**config.mk**
```make
export PLATFORM = ihp-sg13g2
export DESIGN_NAME = instr_fetch_unit
export DESIGN_NICKNAME = d
export VERILOG_FILES = /design/src/rtl/instr_fetch_unit.sv
export SDC_FILE = /design/constraint.sdc
export NUM_CORES = 1
export LEC_CHECK = 0
export BUFFER_PORTS_ARGS = -buffer_cell sg13g2_buf_2
export CAP_MARGIN = 10
export CORE_ASPECT_RATIO = 1.25
export CORE_MARGIN = 20
export CORE_UTILIZATION = 61
export DETAILED_ROUTE_END_ITERATION = 16
export PLACE_DENSITY = 0.95
export SETUP_SLACK_MARGIN = 0.02
export SLEW_MARGIN = 20
export SYNTH_ARGS = -nofsm -noshare
export SYNTH_HDL_FRONTEND = slang
export SYNTH_SLANG_ARGS = --single-unit
export TNS_END_PERCENT = 50
```
**constraint.sdc**
```tcl
create_clock -name clk -period 5.9 [get_ports clk]
set_input_delay 0.885 -clock clk [delete_from_list [all_inputs] [get_ports clk]]
set_output_delay 0.885 -clock clk [all_outputs]
set_load 0.1 [all_outputs]
```
**src/rtl/instr_fetch_unit.sv**
```systemverilog
// instr_fetch_unit: owns the PC, fetches instruction words from instruction
// memory over a req/ack handshake, holds the fetched word in an instruction
// register with its decoded fields, and selects the next PC from
// jump-register, jump, conditional-branch and sequential targets.
//
// Optional build macro: IFU_ALIGN_CHECK_EN
//   defined   - a misaligned next PC parks the unit in FAULT with align_fault
//               asserted until reset; the PC is left unchanged.
//   undefined - the low two bits of the next PC are forced to zero and
//               align_fault is tied low.
//
// state   | meaning
// --------+----------------------------------------------------------------
// S_IDLE  | one cycle after reset release before the first fetch
// S_REQ   | imem_req high at imem_addr = pc, waiting for imem_ack
// S_VALID | IR holds a valid instruction; waits for stall low to advance
// S_FAULT | misaligned target seen, sticky until reset (align check only)

module instr_fetch_unit #(
    parameter int                ADDR_W   = 32,
    parameter logic [ADDR_W-1:0] RESET_PC = '0
) (
    input  logic              clk,
    input  logic              rst,
    output logic              imem_req,
    output logic [ADDR_W-1:0] imem_addr,
    input  logic              imem_ack,
    input  logic [31:0]       imem_rdata,
    input  logic              stall,
    input  logic              Beq,
    input  logic              Bne,
    input  logic              J,
    input  logic              Z,
    input  logic              jr_valid,
    input  logic [ADDR_W-1:0] jr_target,
    output logic              instr_valid,
    output logic [5:0]        opcode,
    output logic [5:0]        funct,
    output logic [4:0]        rs,
    output logic [4:0]        rt,
    output logic [4:0]        rd,
    output logic [4:0]        shamt,
    output logic [15:0]       imm,
    output logic [ADDR_W-1:0] pc,
    output logic              align_fault
);

`ifdef IFU_ALIGN_CHECK_EN
    typedef enum logic [1:0] {S_IDLE, S_REQ, S_VALID, S_FAULT} state_t;
`else
    typedef enum logic [1:0] {S_IDLE, S_REQ, S_VALID} state_t;
`endif

    state_t            state, state_nxt;
    logic [ADDR_W-1:0] pc_nxt;
    logic [31:0]       ir, ir_nxt;

    logic [ADDR_W-1:0] pc4;
    logic [ADDR_W-1:0] br_off;
    logic              br_taken;
    logic [ADDR_W-1:0] target_raw;
    logic [ADDR_W-1:0] next_pc;
    logic              misaligned;

    // State, PC and IR registers; reset also aborts any handshake in flight
    always_ff @(posedge clk or negedge rst) begin
        if (!rst) begin
            state <= S_IDLE;
            pc    <= RESET_PC;
            ir    <= '0;
        end else begin
            state <= state_nxt;
            pc    <= pc_nxt;
            ir    <= ir_nxt;
        end
    end

    // Next-PC selection: jr beats J beats taken branch beats sequential
    always_comb begin
        pc4        = pc + ADDR_W'(4);
        br_off     = ADDR_W'($signed({{14{ir[15]}}, ir[15:0], 2'b00}));
        br_taken   = (Beq & Z) | (Bne & ~Z);
        target_raw = pc4;
        if (jr_valid)
            target_raw = jr_target;
        else if (J)
            target_raw = {pc4[ADDR_W-1:28], ir[25:0], 2'b00};
        else if (br_taken)
            target_raw = pc4 + br_off;
`ifdef IFU_ALIGN_CHECK_EN
        next_pc    = target_raw;
        misaligned = (target_raw[1:0] != 2'b00);
`else
        // without the checker a word-aligned PC is guaranteed by construction
        next_pc    = target_raw & ~ADDR_W'(3);
        misaligned = 1'b0;
`endif
    end

    // Fetch sequencing; redirects only matter on the VALID -> REQ step
    always_comb begin
        state_nxt = state;
        pc_nxt    = pc;
        ir_nxt    = ir;
        case (state)
            S_IDLE: state_nxt = S_REQ;
            S_REQ: begin
                if (imem_ack) begin
                    ir_nxt    = imem_rdata;
                    state_nxt = S_VALID;
                end
            end
            S_VALID: begin
                if (!stall) begin
`ifdef IFU_ALIGN_CHECK_EN
                    if (misaligned) begin
                        state_nxt = S_FAULT;
                    end else begin
                        pc_nxt    = next_pc;
                        state_nxt = S_REQ;
                    end
`else
                    pc_nxt    = next_pc;
                    state_nxt = misaligned ? S_IDLE : S_REQ;
`endif
                end
            end
`ifdef IFU_ALIGN_CHECK_EN
            S_FAULT: state_nxt = S_FAULT;
`endif
            default: state_nxt = S_IDLE;
        endcase
    end

    assign imem_req    = (state == S_REQ);
    assign imem_addr   = pc;
    assign instr_valid = (state == S_VALID);

`ifdef IFU_ALIGN_CHECK_EN
    assign align_fault = (state == S_FAULT);
`else
    assign align_fault = 1'b0;
`endif

    assign opcode = ir[31:26];
    assign rs     = ir[25:21];
    assign rt     = ir[20:16];
    assign rd     = ir[15:11];
    assign shamt  = ir[10:6];
    assign funct  = ir[5:0];
    assign imm    = ir[15:0];

endmodule

```
==> results of run 1 <==
-- per-stage QoR --
stage | setup WS, ns | instances | utilization [%] | total power [µW] | hold WS [ns]
after floorplan | 3.257 | 982 | - | 3367 | 0.2535
after global placement | 3.143 | 1108 | 68.48 | 3780 | 0.2684
after detailed placement | 3.074 | 1108 | 68.48 | 3844 | 0.2765
after CTS | 3.017 | 1125 | 72.29 | 4434 | 0.2839
after global routing | 2.802 | 1125 | 72.29 | 4642 | 0.3155
final | 2.979 | 1125 | 72.29 | 4450 | 0.2834
-- power breakdown --
part / internal, µW / total [µW] / switching [µW]
clock: 405 / 571 / 166
combinational: 771 / 2870 / 2090
sequential: 861 / 1010 / 151
total: 2040 / 4450 / 2410
-- cells in the final DEF, fill, tap and decap left out, types with 13 or more instances in the layout --
master	count
a21o_1	17
a21oi_1	60
a221oi_1	35
a22oi_1	26
and2_1	34
buf_1	103
buf_16	16
buf_2	180
dfrbpq_1	64
inv_1	37
mux2_1	56
nand2_1	76
nand2b_1	17
nand3_1	48
nand4_1	21
nor2_1	84
nor3_1	35
nor4_1	22
o21ai_1	77
or2_1	13
xnor2_1	29
-- cell usage after synthesis, types with 13 or more instances --
| cell | n |
|---|---|
| buf_1 | 135 |
| nor2_1 | 84 |
| o21ai_1 | 77 |
| nand2_1 | 76 |
| dfrbpq_1 | 64 |
| a21oi_1 | 60 |
| mux2_1 | 56 |
| nand3_1 | 48 |
| inv_1 | 37 |
| a221oi_1 | 35 |
| nor3_1 | 35 |
| and2_1 | 34 |
| xnor2_1 | 29 |
| a22oi_1 | 26 |
| nor4_1 | 22 |
| nand4_1 | 21 |
| a21o_1 | 17 |
| nand2b_1 | 17 |
| or2_1 | 13 |
-- path summary, 6_finish.rpt --
kind | from | end | slack (ns) | cells past startpoint
min | state[0]$_DFFE_PN0P_ | state[0]$_DFFE_PN0P_ | 0.28 | 1
max reg2reg | imem_addr[3]$_DFFE_PN0P_ | imem_addr[27]$_DFFE_PN0P_ | 2.98 | 13
min reg2reg | state[0]$_DFFE_PN0P_ | state[0]$_DFFE_PN0P_ | 0.28 | 1
max | imem_addr[3]$_DFFE_PN0P_ | imem_addr[27]$_DFFE_PN0P_ | 2.98 | 13
min in group asynchronous | rst | imem_addr[21]$_DFFE_PN0P_ | 0.84 | 1
max in group asynchronous | rst | imem_addr[3]$_DFFE_PN0P_ | 4.09 | 5
-- registers in the layout, indices dropped and copies added (netlist names) --
name       flops
state          2
ir            32
imem_addr     30
-- routing by layer --
metal | vias to the layer above | share of wire, % | track usage (%)
Metal1 | 3745 | - | -
Metal2 | 3491 | 48 | 34.76
Metal3 | 621 | 40 | 17.57
Metal4 | 19 | 12 | 1.476
Metal5 | - | 0.29 | 0
-- logic make-up (layout without fill, tap and decap cells) --
family,Yosys count,after routing,share of synthesized area (%)
buffers and inverters,194,337,12.37
other,1,5,0.05869
AO/OA/AOI/OAI,216,216,18.30
XOR/XNOR,35,35,4.108
AND/OR/NAND/NOR,407,407,30.05
flip-flops,64,64,25.35
multiplexers,61,61,9.757
-- cell type report --
type,instances,area (µm²),area share (%)
Inverter,37,201.4,1.419
Tie cell,5,36.29,0.2556
Clock buffer,17,749.3,5.278
Sequential cell,64,3135,22.08
Timing Repair Buffer,283,2380,16.77
Multi-Input combinational cell,719,7695,54.20
==> summary.md, run 1 <==
| Metric | Value |
|---|---|
| RSZ-0062 raised after global routing | `no` |
| Max-fanout violation count | `1` |
| Initial core utilization | `between 60% and 70%` |
| Critical-path cell list | `nand4_1 > buf_1 > buf_1 > o21ai_1 > a21oi_1 > nor3_2 > nand4_1 > a221oi_1 > or3_1 > nand2b_2 > a221oi_1 > mux2_1 > nor2_1` |
| Synthesized area per cell | `12.65 µm²` |
| Router iterations before antenna repair | `5` |
| Crit path DAT | `3.09 ns` |
| Die Y | `roughly 200 µm` |
| Final wirelength | `between 30000 and 40000 µm` |
| Root Buffer | `buf_8` |
| Detailed placement HPWL | `roughly 26000 µm` |
| First-pass GRT wire length | `49260 µm` |
| Worst-margin pin slew | `approximately 0.42 ns` |
| GRT overflow | `0` |
| Tcrit/Tclk final | `between 40% and 50%` |
| Type of the most critical hold path | `register to register` |
| Routability cong. | `between 0.5 and 0.6` |
| Leading area contributor after synthesis | `dfrbpq_1` |
| CTS Buf Count | `17` |
| Largest net degree at the start of global routing | `17` |
| Worst path bufs/invs | `2` |
| Static leakage | `between 0.4 and 0.5 µW` |
| Vias/cell | `7.001` |
| Vias | `between 7000 and 8000` |
| N_taps | `0` |
| Slowest stage delay, CP | `approximately 0.38 ns` |
| Final Hold Fails | `0` |
| Type of the setup path with the least slack | `register to register` |
| Share of layout cells above drive strength 1 | `18.93%` |
| Power Density | `between 300 and 400 nW/µm²` |
| Largest cells by area after synthesis | `dfrbpq_1 (25%), mux2_1 (8.2%), buf_1 (7.9%), o21ai_1 (5.6%), nor2_1 (4.9%)` |
| CP Max Fanout | `8` |
| Row Count | `41` |
| Area grow syn2layout | `14.80%` |
| DP Area | `roughly 13000 µm²` |
| Post-Syn Area | `around 12000 µm²` |
| Max_cap viols | `0` |
| Drc violations | `0` |
| Critical Path Source Type | `register` |
| Primary FF master, synth | `dfrbpq_1` |
| Final nets | `1200` |
| Tmin final | `between 2 and 3 ns` |
| Count of pins over their slew limit | `0` |
| Slowest CP cell | `a221oi_1` |
| H-tree level count | `4` |
| CTS tree | `done` |
| Die area | `between 30000 and 40000 µm²` |
| Syn. warnings | `1` |
| Number of DRC markers in iteration 0 | `777` |
| Post-Synthesis Cells | `978` |
| Setup TNS | `0 ns` |
| Post-route ant nets | `0` |
| Status | `finished with violations` |
| Wl on Metal2 | `15660 µm` |
| # clock sinks | `64` |
| Routed wire per std cell | `just under 30 µm` |
| #FFs+latches synth | `64` |
| Vias in the first global route | `7159` |
| Req. time, crit path | `slightly above 6 ns` |
| CTS resizes | `0` |
| Bufs on Longest Clock Path | `2` |
| Fillers | `approximately 940` |
| PortBufs | `180` |
| Initial antenna violation count | `0` |
| Final number of setup-violating endpoints | `0` |
| Clock slew at reported path FFs | `approximately 0.030 ns` |
| Post-CTS Setup Inserts | `0` |
| F_max | `between 300 and 400 MHz` |
| Finished Cell Area | `approximately 14000 µm²` |
| Fin Clk Skew | `roughly 0.0031 ns` |
| IO Count | `188` |
| Critical path endpoint category | `register` |
| Failing checks | `fanout limit` |
| Register area share after synthesis | `between 20% and 30%` |
| Total Routing Usage GR | `12.85%` |
| Metal3 wire length | `roughly 13000 µm` |
| Cts hold-fix bufs | `0` |
| Worst VDD drop | `around 7.6 mV` |
| Worst skew pair latency | `0.29 ns` |
| Width of the die | `167.4 µm` |
| Core Area | `just under 20000 µm²` |
| Synth top area share | `between 20% and 30%` |
| Critical path's top delay family | `simple AND/OR/NAND/NOR gates` |
| Distinct cells, synth | `38` |
| Inserted Diodes | `0` |
| Max-slew headroom | `83.32%` |
| WL Metal4 | `3853 µm` |
No activity file was read; power rests on OpenSTA's default activity.
==> run 2: changes to the inputs <==
Settings changed: CORE_UTILIZATION 61 to 51, PLACE_DENSITY 0.95 to 0.87.
Clock period 5.9 ns to 2.54 ns, I/O delays scaled along.
==> summary.md, run 2 (synthesized netlist as in run 1, its figures left out) <==
| Metric | Value |
|---|---|
| DP Area | `13650 µm² (+1.5%)` |
| RSZ-0062 raised after global routing | `yes` |
| GRT overflow | `0 (unchanged)` |
| N_taps | `0 (unchanged)` |
| Most frequent cells in the layout | `buf_2 (189), buf_1 (151), nor2_1 (83), o21ai_1 (77), nand2_1 (76)` |
| Vias | `7925 (+0.62%)` |
| Detailed placement HPWL | `26720 µm (+3.9%)` |
| Commonest non-fill, non-tap cell in the layout | `buf_2` |
| Worst R2R End | `imem_addr[24]$_DFFE_PN0P_` |
| Critical-path cell list | `nand4_1 > buf_2 > or4_1 > buf_1 > or2_1 > a221oi_1 > or3_1 > a221oi_1 > buf_1 > or3_2 > a22oi_1 > mux2_1 > a21o_1 > nand3_1` |
| Crit path DAT | `2.58 ns (-0.51 ns)` |
| Worst-margin pin slew | `0.4952 ns (+0.07698 ns)` |
| Power Density | `717.9 nW/µm² (+130%)` |
| Status | `finished with violations` |
| Bufs on Longest Clock Path | `2 (unchanged)` |
| Initial antenna violation count | `0 (unchanged)` |
| First-pass GRT wire length | `50280 µm (+2.1%)` |
| R2r startpoint | `imem_addr[5]$_DFFE_PN0P_` |
| Inserted Diodes | `0 (unchanged)` |
| Hold depth | `2 (+1)` |
| Cts hold-fix bufs | `0 (unchanged)` |
| Failing checks | `fanout limit` |
| Number of DRC markers in iteration 0 | `667 (-14%)` |
| Critical Path Source Type | `register` |
| Routed wire per std cell | `28.43 µm (-1.8%)` |
| Max-fanout violation count | `1 (unchanged)` |
| Sequential cell area | `3144 µm² (+0.29%)` |
| PortBufs | `180 (unchanged)` |
| Largest net degree at the start of global routing | `17 (unchanged)` |
| End-of-flow core utilization | `62.45% (-9.8 points)` |
| Die area | `38380 µm² (+15%)` |
| CTS tree | `done` |
| Count of pins over their slew limit | `0 (unchanged)` |
| Clock slew at reported path FFs | `0.03 ns (about the same)` |
| Router iterations before antenna repair | `5 (unchanged)` |
| Slowest CP cell | `or4_1` |
| Initial core utilization | `52.41% (-11 points)` |
| Final Hold Fails | `0 (unchanged)` |
| Static leakage | `0.6371 µW (+47%)` |
| Worst reg2reg setup slack | `0.13 ns (-2.85 ns)` |
| Footprint of the multi-input gates | `7726 µm² (+0.40%)` |
| Total Routing Usage GR | `11.50% (-1.3 points)` |
| F_max | `414.9 MHz (+21%)` |
| Worst-case reg-to-reg path depth | `14 (+1)` |
| Max FFs per register | `32 (unchanged)` |
| Max_cap viols | `0 (unchanged)` |
| Finished Cell Area | `14730 µm² (+3.8%)` |
| Root Buffer | `buf_8` |
| Post-route ant nets | `0 (unchanged)` |
| Final nets | `1249 (+4.1%)` |
| Tcrit/Tclk final | `94.90% (+45 points)` |
| H-tree level count | `4 (unchanged)` |
| Area grow syn2layout | `19.15%` |
| Type of the most critical hold path | `input pin to register` |
| Worst VDD drop | `19.16 mV (+150%)` |
| Core Area | `23600 µm² (+20%)` |
| Max-slew headroom | `80.25% (-3.1 points)` |
| Endpoint, Worst Hold | `ir[19]$_DFFE_PN0P_` |
| Row Count | `45 (+9.8%)` |
| Fin Clk Skew | `0.01093 ns (+0.007865 ns)` |
| CP Max Fanout | `6 (-2)` |
| IO Count | `188 (unchanged)` |
| Vias in the first global route | `7192 (+0.46%)` |
| CTS Buf Count | `17 (unchanged)` |
| Final number of setup-violating endpoints | `0 (unchanged)` |
| Die Y | `214.1 µm (+7.5%)` |
| Final wirelength | `33720 µm (+3.6%)` |
| Share of layout cells above drive strength 1 | `19.90% (+0.97 points)` |
| # clock sinks | `64 (unchanged)` |
| Fillers | `1306 (+39%)` |
| Type of the setup path with the least slack | `register to register` |
| Vias/cell | `6.682 (-4.6%)` |
| Width of the die | `179.3 µm (+7.1%)` |
| Drc violations | `0 (unchanged)` |
| Worst skew pair latency | `0.30 ns (about the same)` |
| Setup TNS | `0 ns (unchanged)` |
| Hold Startpoint | `imem_rdata[19]` |
| Critical path endpoint category | `register` |
| Reg with most FFs | `ir` |
| Tmin final | `2.410 ns (-0.5107 ns)` |
| Slowest stage delay, CP | `0.29 ns (-0.09 ns)` |
| Routability cong. | `0.5662 (-2.0%)` |
| Req. time, crit path | `2.71 ns (-3.35 ns)` |
run 2: cell types whose count changed in the layout (fill, tap and decap cells not counted), moves of 2 or more:
cell	change
buf_1	+48
dfrbpq_2	+5
dfrbpq_1	-5
buf_4	+3
nor3_1	-2
nor3_2	+2
buf_2	+9
run 2: report_power, final:
part / switching (µW) / internal (µW) / total, µW
logic: 4910 / 1890 / 6800
clock network: 403 / 994 / 1400
registers: 368 / 2010 / 2380
total: 5680 / 4890 / 10600
run 2: per-layer routing:
layer,GRT usage (%),vias to the layer above,routed length [µm]
Metal4,0.8212,18,3168
Metal3,16.18,517,13420
Metal5,0,-,75
Metal1,-,3853,-
Metal2,30.65,3537,17050
run 2: repair_timing:
| item | in CTS | in global routing |
|---|---|---|
| setup buffers | 0 | 24 |
| endpoints found under the setup margin | 0 | 15 |
| resized for setup | 0 | 12 |
run 2: layout make-up:
type                       count  share of cell area (%)
multi-input combinational    719                   52.43
sequential                    64                   21.34
timing repair buffer         332                   18.94
clock buffer                  29                   5.677
inverter                      37                   1.367
tie                            5                  0.2463
run 2: worst max-delay path: cells and delay by family (launching register included):
kind                   cells  cell delay, ns
multiplexers               1            0.20
flip-flops                 1            0.21
AO/OA/AOI/OAI              4            0.50
buffers and inverters      3            0.39
AND/OR/NAND/NOR            6            0.96
run 2: worst max-delay path by stage:
stage / slack, ns / from / depth (start not counted) / endpoint
global placement: 0.13 / imem_addr[5]$_DFFE_PN0P_ / 14 / imem_addr[29]$_DFFE_PN0P_
detailed placement: 0.07 / imem_addr[8]$_DFFE_PN0P_ / 13 / imem_addr[28]$_DFFE_PN0P_
floorplan: 0.03 / imem_addr[2]$_DFFE_PN0P_ / 15 / imem_addr[27]$_DFFE_PN0P_
finish: 0.13 / imem_addr[5]$_DFFE_PN0P_ / 14 / imem_addr[24]$_DFFE_PN0P_
CTS: 0.06 / imem_addr[8]$_DFFE_PN0P_ / 13 / imem_addr[31]$_DFFE_PN0P_
global route: -0.05 / imem_addr[5]$_DFFE_PN0P_ / 13 / imem_addr[23]$_DFFE_PN0P_
run 2: through the flow:
step | hold WS [ns] | setup WS (ns) | instances | total power, µW
2_1_floorplan | 0.2535 | 0.02641 | 982 | 7824
3_3_place_gp | 0.2698 | 0.1310 | 1133 | 8870
3_5_place_dp | 0.2788 | 0.07461 | 1133 | 8996
4_1_cts | 0.2354 | 0.05662 | 1162 | 10440
5_1_grt | 0.2330 | -0.04517 | 1186 | 11060
6_report | 0.2713 | 0.1296 | 1186 | 10580
